## config.mk

```make
export PLATFORM = ihp-sg13g2
export DESIGN_NAME = instruction_fetch
export DESIGN_NICKNAME = d
export VERILOG_FILES = /design/src/rtl/instruction_fetch.sv
export SDC_FILE = /design/constraint.sdc
export NUM_CORES = 1
export LEC_CHECK = 0
export BUFFER_PORTS_ARGS = -buffer_cell sg13g2_buf_2
export CORE_MARGIN = 22
export CORE_UTILIZATION = 45
export CTS_CLUSTER_DIAMETER = 200
export DETAILED_ROUTE_END_ITERATION = 10
export GPL_TIMING_DRIVEN = 1
export PLACE_DENSITY = 0.72
export RECOVER_POWER = 100
export SLEW_MARGIN = 20
export SYNTH_ARGS = -nofsm -noshare
export SYNTH_HDL_FRONTEND = slang
export SYNTH_SLANG_ARGS = --single-unit
export TNS_END_PERCENT = 1
```

## constraint.sdc

```tcl
create_clock -name clk -period 3.1 [get_ports clk]
set_input_delay 0 -clock clk [delete_from_list [all_inputs] [get_ports clk]]
set_output_delay 0 -clock clk [all_outputs]
set_load 0.005 [all_outputs]
```

## src/rtl/instruction_fetch.sv

```systemverilog
// Instruction fetch front end: drives a 1-cycle-latency instruction ROM and
// hands returned words to decode over valid/ready. Optional FETCH_PERF_EN adds perf counters.
module instruction_fetch #(
  parameter int ADDR_WIDTH = 16,
  parameter int DATA_WIDTH = 16,
  parameter int RESET_PC   = 0
) (
  input  logic                  clk,
  input  logic                  rst,
  input  logic                  fetch_en,
  input  logic                  redirect_en,
  input  logic [ADDR_WIDTH-1:0] redirect_pc,
  output logic                  mem_read_en,
  output logic [ADDR_WIDTH-1:0] mem_addr,
  input  logic [DATA_WIDTH-1:0] mem_instruct,
  output logic                  instr_valid,
  output logic [DATA_WIDTH-1:0] instr,
  output logic [ADDR_WIDTH-1:0] instr_pc,
  input  logic                  decode_ready
`ifdef FETCH_PERF_EN
  ,
  output logic [31:0]           perf_fetched,
  output logic [31:0]           perf_stall
`endif
);

  localparam logic [ADDR_WIDTH-1:0] RESET_ADDR = ADDR_WIDTH'(RESET_PC);
  localparam logic [ADDR_WIDTH-1:0] ONE        = ADDR_WIDTH'(1);

  logic [ADDR_WIDTH-1:0] fetch_pc;
  logic [ADDR_WIDTH-1:0] resp_pc;
  logic                  resp_valid;
  logic                  advance;
  logic                  transfer;

  assign instr_valid = resp_valid;
  assign instr       = mem_instruct;
  assign instr_pc    = resp_pc;
  assign transfer    = resp_valid & decode_ready;

  // Read request is combinational so a redirect target is issued the same
  // cycle it arrives and returns valid on the next one.
  always_comb begin
    advance     = fetch_en & (~resp_valid | decode_ready);
    mem_read_en = 1'b0;
    mem_addr    = fetch_pc;
    if (rst) begin
      mem_addr = RESET_ADDR;
    end else if (redirect_en) begin
      mem_read_en = 1'b1;
      mem_addr    = redirect_pc;
    end else if (advance) begin
      mem_read_en = 1'b1;
    end
  end

  always_ff @(posedge clk) begin
    if (rst) begin
      fetch_pc   <= RESET_ADDR;
      resp_valid <= 1'b0;
      resp_pc    <= '0;
    end else if (redirect_en) begin
      fetch_pc   <= redirect_pc + ONE;
      resp_valid <= 1'b1;
      resp_pc    <= redirect_pc;
    end else if (advance) begin
      fetch_pc   <= fetch_pc + ONE;
      resp_valid <= 1'b1;
      resp_pc    <= fetch_pc;
    end else if (transfer) begin
      resp_valid <= 1'b0;
    end
  end

`ifdef FETCH_PERF_EN
  always_ff @(posedge clk) begin
    if (rst) begin
      perf_fetched <= '0;
      perf_stall   <= '0;
    end else begin
      if (transfer && perf_fetched != '1)
        perf_fetched <= perf_fetched + 32'd1;
      if (resp_valid && !decode_ready && perf_stall != '1)
        perf_stall <= perf_stall + 32'd1;
    end
  end
`endif

endmodule

```

==> summary.txt, run 1 <==
Status
  • Status: finished, final reports clean

Logic synthesis
  • Number of instances in the synthesized netlist: 272
  • Count of warnings emitted by yosys: 1
  • Simple logic cell fraction of the synthesized area: between 20% and 30%
  • FF+latch count, synth: 33
  • Share of synthesized area occupied by flip-flops and latches: around 40%
  • Main combinational cell family by area after synthesis: simple AND/OR/NAND/NOR gates
  • Compound-cell area share of the yosys netlist: 9.82%
  • Netlist Area Pre-Place: 0.00403 mm2
  • Average cell area after synthesis: 14.8 um2
  • Xor/xnor cell area share of the yosys netlist: 6.85%
  • Count of distinct cell types in the synthesized netlist: 32
  • Mux share of post-synthesis cell area: 7.71%

Clock network
  • Max Buffers Root-to-Sink: 2
  • Clock sink count: 33
  • Clock transition at the registers of the reported paths: roughly 40 ps
  • Worst skew pair latency: 230 ps
  • Maximum level of the CTS H-tree: 3
  • CTS root buf: buf_4
  • CTS tree: done
  • Number of resized instances in the post-cts repair step: 0
  • Cts bufs inserted: 9

Finish
  • Post-layout net count: roughly 400
  • Relative area change from synthesis to final layout: 19.3%
  • Most frequent standard cell in the layout excluding fill and tap cells: buf_1
  • Top library cells by usage in the layout, fill and taps aside: buf_1 (54), dfrbpq_1 (33), tiehi (33)
  • Antenna fix cells: 0
  • Share of final-layout standard cells stronger than drive strength 1: about 8.9%

Worst setup path
  • Startpoint kind of the worst setup timing path: input pin
  • CP dominant cell by count: buf_1
  • Worst path top cell family by delay: buffers and inverters
  • Critical Path RT: 3200 ps
  • Worst path arrival time: 2020 ps
  • Cell with the largest stage delay on the worst path: dlygate4sd3_1
  • Critical-path maximum fanout: 8
  • Total stage count of the critical path: 11
  • Number of cells on the worst reg-to-reg path: 7
  • Cells traversed along the worst timing path: dlygate4sd3_1 -> buf_2 -> buf_1 -> buf_1 -> buf_1 -> mux2_1 -> and2_1 -> nand3_1 -> nor4_1 -> mux2_1 -> o21ai_1
  • Kind of end point of the critical path: register
  • Start-to-end type of the worst setup path: input pin to register
  • Buffer and inverter count on the worst path: 5
  • Largest stage delay, worst path: ~340 ps

Global routing
  • GRT Util Overall: about 6.2%
  • Metal2 usage: between 10% and 20%
  • Initial antenna violation count: 0
  • Gr ovfl total: 0
  • Global-route track usage on Metal3: under 10%
  • First-pass GRT wire length: 13200 um
  • Number of global-route vias before repair: 2077
  • Fraction of Metal4 tracks used by global routing: 0.267%
  • Global-route layer with the greatest usage: Metal2
  • Pin count of the biggest net entering global routing: 9

Drt
  • Overall routed net length: 8500 um
  • DR vias/cell: 5.39
  • Number of routed nets with antenna violations: 0
  • First-iteration detailed-routing DRC count: between 100 and 150
  • Initial DRT Pass Iterations: 4
  • Wirelength per Cell: 23.0 um
  • Detailed-route DRC error count: 0
  • Vias: a little under 2000

STA
  • Setup repair after global routing missed its margin: false
  • Number of hold violations in the final report: 0
  • Count of pins over their slew limit: 0
  • Number of max-fanout violations in the final report: 0
  • Relative max-transition margin: 86.5%
  • Worst-case clock skew: just over 5 ps
  • Max Clock Freq: 0.520 GHz
  • Worst setup slack after layout: 1180 ps
  • Actual slew at the worst max-slew pin: 337 ps
  • Final sum of negative setup slack: 0 ps
  • Post-route fraction of the period consumed by the critical path: 62.0%
  • Final setup viols: 0
  • Minimum clock period: 1920 ps

Die
  • Width of the chip: 139 um
  • Row cnt: 24
  • Io pins: 87
  • Area of the die: 0.0192 mm2
  • Core Box Area: between 0.008 and 0.009 mm2
  • Initial Utilization: 47.2%
  • Die Y-Extent: 139 um
  • Well-tap cell count: 0

Placement
  • Dpl hpwl: approximately 6800 um
  • Final Wtd Congestion: 0.526
  • Post-placement worst setup slack: 1340 ps
  • Port-buffer cells: 54

Pwr
  • Leak pwr: between 200 and 250 nW
  • Peak ir drop on the vdd network: 1.91 mV
  • Final total power: about 0.00098 W
  • Power density over the cells: just over 200 mW/mm2

Min path
  • Number of cells on the worst hold path: 0
  • Type of the tightest min-delay check: input pin to output pin

Run
  • Number of maximum-capacitance violations: 0
## worst paths after layout
path,end,from,slack (ps)
worst max-delay path,fetch_pc[15],redirect_en,1180
worst min-delay path,instr[0],mem_instruct[0],0.004
worst max register to register,instr_pc[7],instr_valid,1530
worst min register to register,fetch_pc[12],fetch_pc[12],300
## report_power, final
part	internal [W]	total, W	switching [W]
combinational	0.0000634	0.000137	0.0000734
clock	0.000113	0.000222	0.000109
sequential	0.000608	0.000621	0.0000121
## final cells by class
type                            count  area (um2)
Tie cell                           33         240
Sequential cell                    33        1620
Clock inverter                      7        38.1
Multi-Input combinational cell    199        2040
Timing Repair Buffer               83         713
Fill cell                         535        3730
Clock buffer                        9         131
Inverter                            5        27.2
## flip-flops by register name (all words and copies together) (netlist names)
register,count
instr_valid,1
instr_pc,16
fetch_pc,16
## cell families after synthesis
| family | count (synthesis) |
|---|---|
| AOI/OAI and AO/OA | 42 |
| muxes | 17 |
| xor gates and xnor gates | 19 |
| other | 1 |
| buffers and inverters | 39 |
| and+or+nand+nor | 121 |
| DFF | 33 |
## layer usage
metal,up-vias,part of all wire [%],wire (um)
Metal5,-,0,0
Metal4,0,1.8,155
Metal3,38,43,3640
Metal2,876,55,4700
Metal1,1076,-,-
## metrics by stage
| step | area (um2) | utilization [%] | std cells | hold slack (ps) |
|---|---|---|---|---|
| after CTS | 4860 | 57.0 | 368 | 0.0202 |
| after floorplan | 4260 | - | 304 | 53.5 |
| final | 4800 | 56.3 | 369 | 0.00395 |
| after global placement | 4580 | 53.7 | 345 | 0.0202 |
| after global routing | 4800 | 56.3 | 369 | 0.0436 |
| after detailed placement | 4580 | 53.7 | 345 | 0.0202 |
## worst register-to-register path, stage delays in order, from the launching register on
cell	delay (ps)
dfrbpq_1	210
nand2b_1	130
nand2_1	190
buf_1	230
mux2_1	210
nand2b_1	50
a21oi_1	60
dlygate4sd3_1	380
## synth_stat cells
cell | n | share of area (%)
nand3_1 | 13 | 2.9
or3_1 | 1 | 0.32
nand2b_1 | 20 | 4.5
buf_16 | 1 | 1.1
mux2_1 | 16 | 7.2
nor3_1 | 8 | 1.8
and2_1 | 10 | 2.3
nand2_1 | 23 | 4.1
o21ai_1 | 13 | 2.9
dfrbpq_1 | 33 | 40
inv_1 | 5 | 0.68
nor4_2 | 1 | 0.54
mux2_2 | 1 | 0.50
a21oi_1 | 25 | 5.6
buf_4 | 2 | 0.72
nor2_1 | 27 | 4.9
nor3_2 | 2 | 0.81
buf_2 | 3 | 0.68
nor2b_1 | 2 | 0.45
nand3b_1 | 2 | 0.63
buf_1 | 27 | 4.9
tiehi | 1 | 0.18
a22oi_1 | 1 | 0.27
a221oi_1 | 1 | 0.36
buf_8 | 1 | 0.59
a21o_1 | 2 | 0.63
nand2b_2 | 1 | 0.36
nor2_2 | 1 | 0.27
nand4_1 | 9 | 2.4
and3_1 | 1 | 0.32
xor2_1 | 13 | 4.7
xnor2_1 | 6 | 2.2
## what timing repair did
item	4_1_cts	5_1_grt
hold buffers	7	1
setup buffers	0	0
hold endpoints to repair	9	1
Note: power is estimated with default switching activity, not from simulation.
==> run 2, diff against run 1 <==
- PLACE_DENSITY: 0.72 -> 0.75
- clock period: 3.1 -> 1.73 ns (I/O delays scaled with it)
==> run 2 against run 1 <==
Flip-flop and latch count is the same; total power grew 79%; first-iteration DRC count grew 5.4%; non-clock buffer count grew 2.
==> summary.txt, run 2 (synthesis results as in run 1) <==
Status
  • Status: finished, final reports clean (unchanged)

Drt
  • Vias: 2038 (was 1990)
  • Initial DRT Pass Iterations: 4 (unchanged)
  • Wirelength per Cell: 22.4 um (was 23.0 um)
  • Metal4 routed wirelength: 245 um (was 155 um)
  • WL Metal2: 4450 um (was 4700 um)
  • Number of routed nets with antenna violations: 0 (unchanged)
  • Overall routed net length: 8300 um (was 8500 um)
  • First-iteration detailed-routing DRC count: 117 (was 111)
  • DR vias/cell: 5.49 (was 5.39)
  • Wire length on Metal3: 3570 um (was 3640 um)
  • Detailed-route DRC error count: 0 (unchanged)

Worst setup path
  • Launching point of the worst reg2reg path: fetch_pc[0] (was instr_valid)
  • Critical-path maximum fanout: 7 (was 8)
  • Register-to-Register Setup Slack: 240 ps (was 1530 ps)
  • Worst path arrival time: 1590 ps (was 2020 ps)
  • Start-to-end type of the worst setup path: register to register (was input pin to register)
  • Startpoint kind of the worst setup timing path: register (was input pin)
  • Number of cells on the worst reg-to-reg path: 7 (unchanged)
  • Worst flop-to-flop path endpoint: fetch_pc[13] (was instr_pc[7])
  • Critical Path RT: 1830 ps (was 3200 ps)
  • Kind of end point of the critical path: register (unchanged)

Placement
  • Dpl hpwl: 6720 um (was 6850 um)
  • Final Wtd Congestion: 0.520 (was 0.526)
  • Port-buffer cells: 54 (unchanged)

Global routing
  • First-pass GRT wire length: 12900 um (was 13200 um)
  • Initial antenna violation count: 0 (unchanged)
  • Pin count of the biggest net entering global routing: 9 (unchanged)
  • Number of global-route vias before repair: 2057 (was 2077)
  • GRT Util Overall: 6.03% (was 6.20%)
  • Gr ovfl total: 0 (unchanged)

STA
  • Max Clock Freq: 0.672 GHz
  • Setup repair after global routing missed its margin: false (unchanged)
  • Post-route fraction of the period consumed by the critical path: 86.1%
  • Actual slew at the worst max-slew pin: 321 ps (was 337 ps)
  • Final sum of negative setup slack: 0 ps (unchanged)
  • Worst-case clock skew: 6.53 ps (was 5.10 ps)
  • Relative max-transition margin: 87.2% (was 86.5%)
  • Count of pins over their slew limit: 0 (unchanged)
  • Number of hold violations in the final report: 0 (unchanged)
  • Minimum clock period: 1490 ps
  • Worst-case hold slack: 0.00394 ps (was 0.00395 ps)
  • Number of max-fanout violations in the final report: 0 (unchanged)
  • Final setup viols: 0 (unchanged)

Min path
  • Start point of the worst min-delay path: mem_instruct[0] (unchanged)
  • Type of the tightest min-delay check: input pin to output pin (unchanged)
  • Number of cells on the worst hold path: 0 (unchanged)
  • Hold worst-path end: instr[0] (unchanged)

Pwr
  • Leak pwr: 247 nW (was 245 nW)
  • Power density over the cells: 366 mW/mm2 (was 204 mW/mm2)
  • Peak ir drop on the vdd network: 2.35 mV (was 1.91 mV)

Die
  • Row cnt: 24 (unchanged)
  • Area of the die: 0.0192 mm2 (unchanged)
  • Well-tap cell count: 0 (unchanged)
  • Core Box Area: 0.00853 mm2 (unchanged)
  • Die Y-Extent: 139 um (unchanged)
  • Initial Utilization: 47.2% (unchanged)
  • Io pins: 87 (unchanged)
  • Width of the chip: 139 um (unchanged)

Clock network
  • CTS tree: done (unchanged)
  • Clock transition at the registers of the reported paths: 40 ps (about the same)
  • Maximum level of the CTS H-tree: 3 (unchanged)
  • Number of setup buffers added after CTS: 0 (unchanged)
  • Worst skew pair latency: 230 ps (about the same)
  • CTS root buf: buf_4 (unchanged)
  • Max Buffers Root-to-Sink: 2 (unchanged)
  • Cts bufs inserted: 9 (unchanged)
  • Clock sink count: 33 (unchanged)

Finish
  • Filler cell count in the final layout: 520 (was 535)
  • Register area: 0.00162 mm2 (unchanged)
  • Most frequent standard cell in the layout excluding fill and tap cells: buf_1 (unchanged)
  • Share of final-layout standard cells stronger than drive strength 1: 9.16% (was 8.94%)
  • Post-layout net count: 403 (was 401)
  • Combined area of the multi-input logic cells: 0.00203 mm2 (was 0.00204 mm2)
  • Top library cells by usage in the layout, fill and taps aside: buf_1 (56), dfrbpq_1 (33), tiehi (33) (was buf_1 (54), dfrbpq_1 (33), tiehi (33))
  • Antenna fix cells: 0 (unchanged)
  • Relative area change from synthesis to final layout: 19.1% (was 19.3%)

Run
  • Number of maximum-capacitance violations: 0 (unchanged)
## run 2: layout make-up
| type | count | area share, % |
|---|---|---|
| multi-input cells | 199 | 42.3 |
| flip-flops and latches | 33 | 33.7 |
| repair buffers | 85 | 14.9 |
| tie cells | 33 | 4.99 |
| clock buffers | 9 | 2.72 |
| clock inverters | 7 | 0.795 |
| inverters | 5 | 0.568 |
## run 2: routing by layer
layer   share of wire, %  up-vias  GRT usage (%)
Metal5              0.39        -              0
Metal4               3.0        3          0.388
Metal3                43       62           9.54
Metal2                54      887           14.9
Metal1                 -     1086              -
## run 2: what timing repair did
item / 4_1_cts / 5_1_grt
hold buffers: 6 / 0
hold endpoints to repair: 7 / 0
gates resized for setup: 0 / 0
endpoints found under the setup margin: 0 / 0
## run 2: how the worst max path moves through the flow
stage	startpoint	endpoint	slack, ps	cells after the start
finish	fetch_pc[0]	fetch_pc[13]	240	7
global placement	fetch_pc[0]	fetch_pc[13]	310	7
CTS	fetch_pc[0]	fetch_pc[13]	260	7
floorplan	fetch_pc[5]	fetch_pc[15]	610	7
global route	fetch_pc[0]	fetch_pc[13]	80	7
detailed placement	fetch_pc[0]	fetch_pc[13]	280	7
## run 2: through the flow
stage | instances | setup slack (ps) | instance area (um2) | total power [W] | utilization, %
4_1_cts | 371 | 256 | 4880 | 0.00178 | 57.2
5_1_grt | 371 | 76.6 | 4800 | 0.00183 | 56.2
3_5_place_dp | 349 | 276 | 4610 | 0.00137 | 54.1
6_report | 371 | 241 | 4800 | 0.00175 | 56.2
3_3_place_gp | 349 | 307 | 4610 | 0.00137 | 54.1
2_1_floorplan | 304 | 613 | 4260 | 0.00129 | -
## run 2: where the power goes
group	switching (W)	internal [W]
registers	0.0000218	0.00109
clock network	0.000196	0.000203
logic	0.000130	0.000113
## run 2: worst max-delay path: stages, from the launching register on
cell and delay, ps:
dfrbpq_1 230, nand2b_1 120, o21ai_1 300, buf_1 230, nand4_1 190, nand2b_1 130, xor2_1 100, o21ai_1 70
==> run 3, diff against run 2 <==
--- a/config.mk
+++ b/config.mk
@@ -7,2 +7,3 @@
 export LEC_CHECK = 0
+export ABC_AREA = 1
 export BUFFER_PORTS_ARGS = -buffer_cell sg13g2_buf_2
@@ -13,3 +14,3 @@
 export GPL_TIMING_DRIVEN = 1
-export PLACE_DENSITY = 0.75
+export PLACE_DENSITY = 0.78
 export RECOVER_POWER = 100
==> constraint.sdc (replaced) <==
create_clock -name clk -period 1.73 [get_ports clk]
set_input_delay 0.173 -clock clk [delete_from_list [all_inputs] [get_ports clk]]
set_output_delay 0.173 -clock clk [all_outputs]
set_load 0.005 [all_outputs]
==> run 3 against run 2 <==
Global-route usage shrank 0.077 points; sequential share of layout area grew 4.6 points; via count shrank 11%; critical path type unchanged; critical path depth grew 5; non-clock buffer count shrank 4; combinational power shrank 12%; count of clock-buffer cells in the layout is the same; flip-flop and latch count is the same; synthesized cell count shrank 8.1%; first-iteration DRC count shrank 16%; register-to-register slack lost 40 ps; highest routed layer is now Metal4; area after synthesis shrank 14%.
==> summary.txt, run 3 <==
Logic synthesis
  • Main synth FF type: dfrbpq_1 (unchanged)
  • Netlist Area Pre-Place: 0.00347 mm2 (was 0.00403 mm2)
  • Leading post-synthesis cells by instance count: dfrbpq_1 (33), nor2_1 (33), o21ai_1 (30) (was dfrbpq_1 (33), buf_1 (27), nor2_1 (27))
  • FF+latch count, synth: 33 (unchanged)
  • Share of synthesized area occupied by flip-flops and latches: 46.7% (was 40.2%)
  • Cell accounting for the most synthesized area: dfrbpq_1 (unchanged)
  • Average cell area after synthesis: 13.9 um2 (was 14.8 um2)
  • Top cell type's share of synthesized area: 46.7% (was 40.2%)
  • Number of instances in the synthesized netlist: 250 (was 272)
  • Count of distinct cell types in the synthesized netlist: 22 (was 32)
  • Count of warnings emitted by yosys: 1 (unchanged)
  • Top cells by area in the synthesized netlist: dfrbpq_1 (47%), o21ai_1 (7.9%), a21oi_1 (7.6%), nor2_1 (6.9%), buf_1 (5.7%) (was dfrbpq_1 (40%), mux2_1 (7.2%), a21oi_1 (5.6%), buf_1 (4.9%), nor2_1 (4.9%))

Die
  • Well-tap cell count: 0 (unchanged)
  • Io pins: 87 (unchanged)
  • Area of the die: 0.0174 mm2 (was 0.0192 mm2)
  • Width of the chip: 132 um (was 139 um)
  • Row cnt: 23 (was 24)
  • Core Box Area: 0.00760 mm2 (was 0.00853 mm2)
  • Initial Utilization: 45.6% (was 47.2%)
  • Die Y-Extent: 132 um (was 139 um)

Pwr
  • Portion of total power attributed to the clock network: 22.8% (about the same)
  • Internal Pwr Total: 0.00139 W (was 0.00141 W)
  • Switching power: 0.000339 W (was 0.000348 W)
  • Power density over the cells: 409 mW/mm2 (was 366 mW/mm2)
  • Logic gate share of total power: 12.4% (was 13.9%)
  • Leak pwr: 223 nW (was 247 nW)
  • Seq pwr share: 64.8% (was 63.4%)
  • Net switching fraction of the power: 19.7% (was 19.9%)
  • Peak ir drop on the vdd network: 2.24 mV (was 2.35 mV)

Finish
  • Final standard cell utilization of the core: 55.6% (was 56.2%)
  • Final instance area: 0.00422 mm2 (was 0.00480 mm2)
  • Top library cells by usage in the layout, fill and taps aside: buf_1 (61), nor2_1 (33), dfrbpq_1 (33), tiehi (33), inv_1 (32) (was buf_1 (56), dfrbpq_1 (33), tiehi (33))
  • Combined area of the multi-input logic cells: 0.00142 mm2 (was 0.00203 mm2)
  • Final Non-Filler Cells: 350 (was 371)
  • Register area: 0.00162 mm2 (unchanged)
  • Relative area change from synthesis to final layout: 21.8% (was 19.1%)
  • Filler cell count in the final layout: 456 (was 520)
  • Most frequent standard cell in the layout excluding fill and tap cells: buf_1 (unchanged)
  • Post-layout net count: 382 (was 403)
  • Share of final-layout standard cells stronger than drive strength 1: 10.6% (was 9.16%)
  • Antenna fix cells: 0 (unchanged)

Drt
  • Initial DRT Pass Iterations: 4 (unchanged)
  • Overall routed net length: 7250 um (was 8300 um)
  • DR vias/cell: 5.18 (was 5.49)
  • Wirelength per Cell: 20.7 um (was 22.4 um)
  • First-iteration detailed-routing DRC count: 98 (was 117)
  • Detailed-route DRC error count: 0 (unchanged)
  • Vias: 1814 (was 2038)
  • Number of routed nets with antenna violations: 0 (unchanged)

Worst setup path
  • Worst path arrival time: 1640 ps (was 1590 ps)
  • Start-to-end type of the worst setup path: register to register (unchanged)
  • Cells traversed along the worst timing path: nand2_1 -> nand2_1 -> nand2_2 -> nor3_2 -> nand4_1 -> nor3_2 -> nand4_1 -> nor3_2 -> nand2_1 -> nand2_1 -> nor2b_1 -> nor2b_2 (was nand2b_1 -> o21ai_1 -> buf_1 -> nand4_1 -> nand2b_1 -> xor2_1 -> o21ai_1)
  • Cell with the largest stage delay on the worst path: dfrbpq_1 (was o21ai_1)
  • Critical-path maximum fanout: 4 (was 7)
  • Kind of end point of the critical path: register (unchanged)
  • CP dominant cell by count: nand2_1
  • Largest stage delay, worst path: 200 ps (was 300 ps)
  • Critical Path RT: 1840 ps (was 1830 ps)
  • Startpoint kind of the worst setup timing path: register (unchanged)

Global routing
  • Initial antenna violation count: 0 (unchanged)
  • First-pass GRT wire length: 11400 um (was 12900 um)
  • Gr ovfl total: 0 (unchanged)
  • Number of global-route vias before repair: 1827 (was 2057)
  • Pin count of the biggest net entering global routing: 9 (unchanged)
  • GRT Util Overall: 5.96% (was 6.03%)

Clock network
  • Clock sink count: 33 (unchanged)
  • Worst skew pair latency: 220 ps (was 230 ps)
  • Clock transition at the registers of the reported paths: 40 ps (about the same)
  • Cts bufs inserted: 9 (unchanged)
  • Maximum level of the CTS H-tree: 3 (unchanged)
  • Number of resized instances in the post-cts repair step: 0 (unchanged)
  • Hold-fix buffers at CTS: 0 (was 6)
  • CTS root buf: buf_4 (unchanged)
  • CTS tree: done (unchanged)
  • Number of setup buffers added after CTS: 0 (unchanged)
  • Max Buffers Root-to-Sink: 2 (unchanged)

STA
  • Final sum of negative setup slack: 0 ps (unchanged)
  • Number of hold violations in the final report: 0 (unchanged)
  • Number of max-fanout violations in the final report: 0 (unchanged)
  • Final setup viols: 0 (unchanged)
  • Relative max-transition margin: 87.2% (about the same)
  • Setup repair after global routing missed its margin: false (unchanged)
  • Count of pins over their slew limit: 0 (unchanged)
  • Actual slew at the worst max-slew pin: 322 ps (was 321 ps)
  • Minimum clock period: 1530 ps (was 1490 ps)
  • Max Clock Freq: 0.655 GHz (was 0.672 GHz)
  • Worst-case clock skew: 3.54 ps (was 6.53 ps)
  • Post-route fraction of the period consumed by the critical path: 88.2% (was 86.1%)

Min path
  • Type of the tightest min-delay check: input pin to register (was input pin to output pin)

Placement
  • Final Wtd Congestion: 0.533 (was 0.520)
  • Instance area at placement: 0.00412 mm2 (was 0.00461 mm2)
  • Dpl hpwl: 6090 um (was 6720 um)
  • Post-Place Cells: 334 (was 349)
  • Port-buffer cells: 54 (unchanged)

Status
  • Status: finished, final reports clean (unchanged)

Run
  • Number of maximum-capacitance violations: 0 (unchanged)
## run 3: changes by cell type after synthesis, sizes merged, moves of 5 or more
| cell | before | now |
|---|---|---|
| inv | 5 | 26 |
| mux2 | 17 | 0 |
| o21ai | 13 | 30 |
| xor2 | 13 | 0 |
| and2 | 10 | 0 |
| nand2b | 21 | 13 |
| nand2 | 23 | 30 |
| nand4 | 9 | 2 |
| buf | 34 | 29 |
| nand3 | 13 | 8 |
| nor2 | 28 | 33 |
| nor3 | 10 | 5 |
## run 3: critical path, delay by kind of cell, from the launching register on
family | cells | cell delay, ps
simple gates | 12 | 1210
flops | 1 | 200
## run 3: cell type report
| cell class | instances | share of cell area (%) |
|---|---|---|
| clock buffers | 9 | 3.09 |
| clock inverters | 7 | 0.902 |
| inverters | 26 | 3.65 |
| multi-input cells | 161 | 33.6 |
| flip-flops and latches | 33 | 38.3 |
| tie cells | 33 | 5.67 |
| repair buffers | 81 | 14.8 |
## run 3: final timing paths
path | slack (ps) | from | depth (start not counted) | end
worst max-delay path | 200 | fetch_pc[0] | 12 | fetch_pc[15]
worst min-delay path | 140 | rst | 2 | instr_pc[15]
worst max register to register | 200 | fetch_pc[0] | 12 | fetch_pc[15]
worst min register to register | 290 | instr_pc[4] | 2 | instr_pc[4]
## run 3: power by group through the flow
stage | Sequential [W] | Combinational [W] | Clock (W)
after global routing | 0.00112 | 0.000244 | 0.000439
final | 0.00112 | 0.000214 | 0.000394
after CTS | 0.00112 | 0.000228 | 0.000409
after detailed placement | 0.00113 | 0.000227 | 0
after global placement | 0.00113 | 0.000222 | 0
after floorplan | 0.00113 | 0.000142 | 0
## run 3: through the flow
step	power, W	setup WS (ps)	hold slack, ps
after CTS	0.00175	210	129
final	0.00173	204	138
after global routing	0.00180	22.9	124
after global placement	0.00135	132	275
after floorplan	0.00127	166	273
after detailed placement	0.00136	94.4	280
## run 3: layer usage
metal	vias up	routed length [um]	global-route usage (%)
Metal5	-	0	0
Metal4	0	168	0
Metal3	27	3280	9.44
Metal2	807	3800	15.1
Metal1	980	-	-
## run 3: cell families (layout without fill, tap and decap cells)
kind of cell / after synthesis / in the layout / share of synthesized area [%]
XOR/XNOR: 4 / 4 / 1.68
AO/OA/AOI/OAI: 63 / 63 / 16.8
AND/OR/NAND/NOR: 94 / 94 / 22.6
flip-flops: 33 / 33 / 46.7
buffers and inverters: 55 / 123 / 12.1
other: 1 / 33 / 0.209
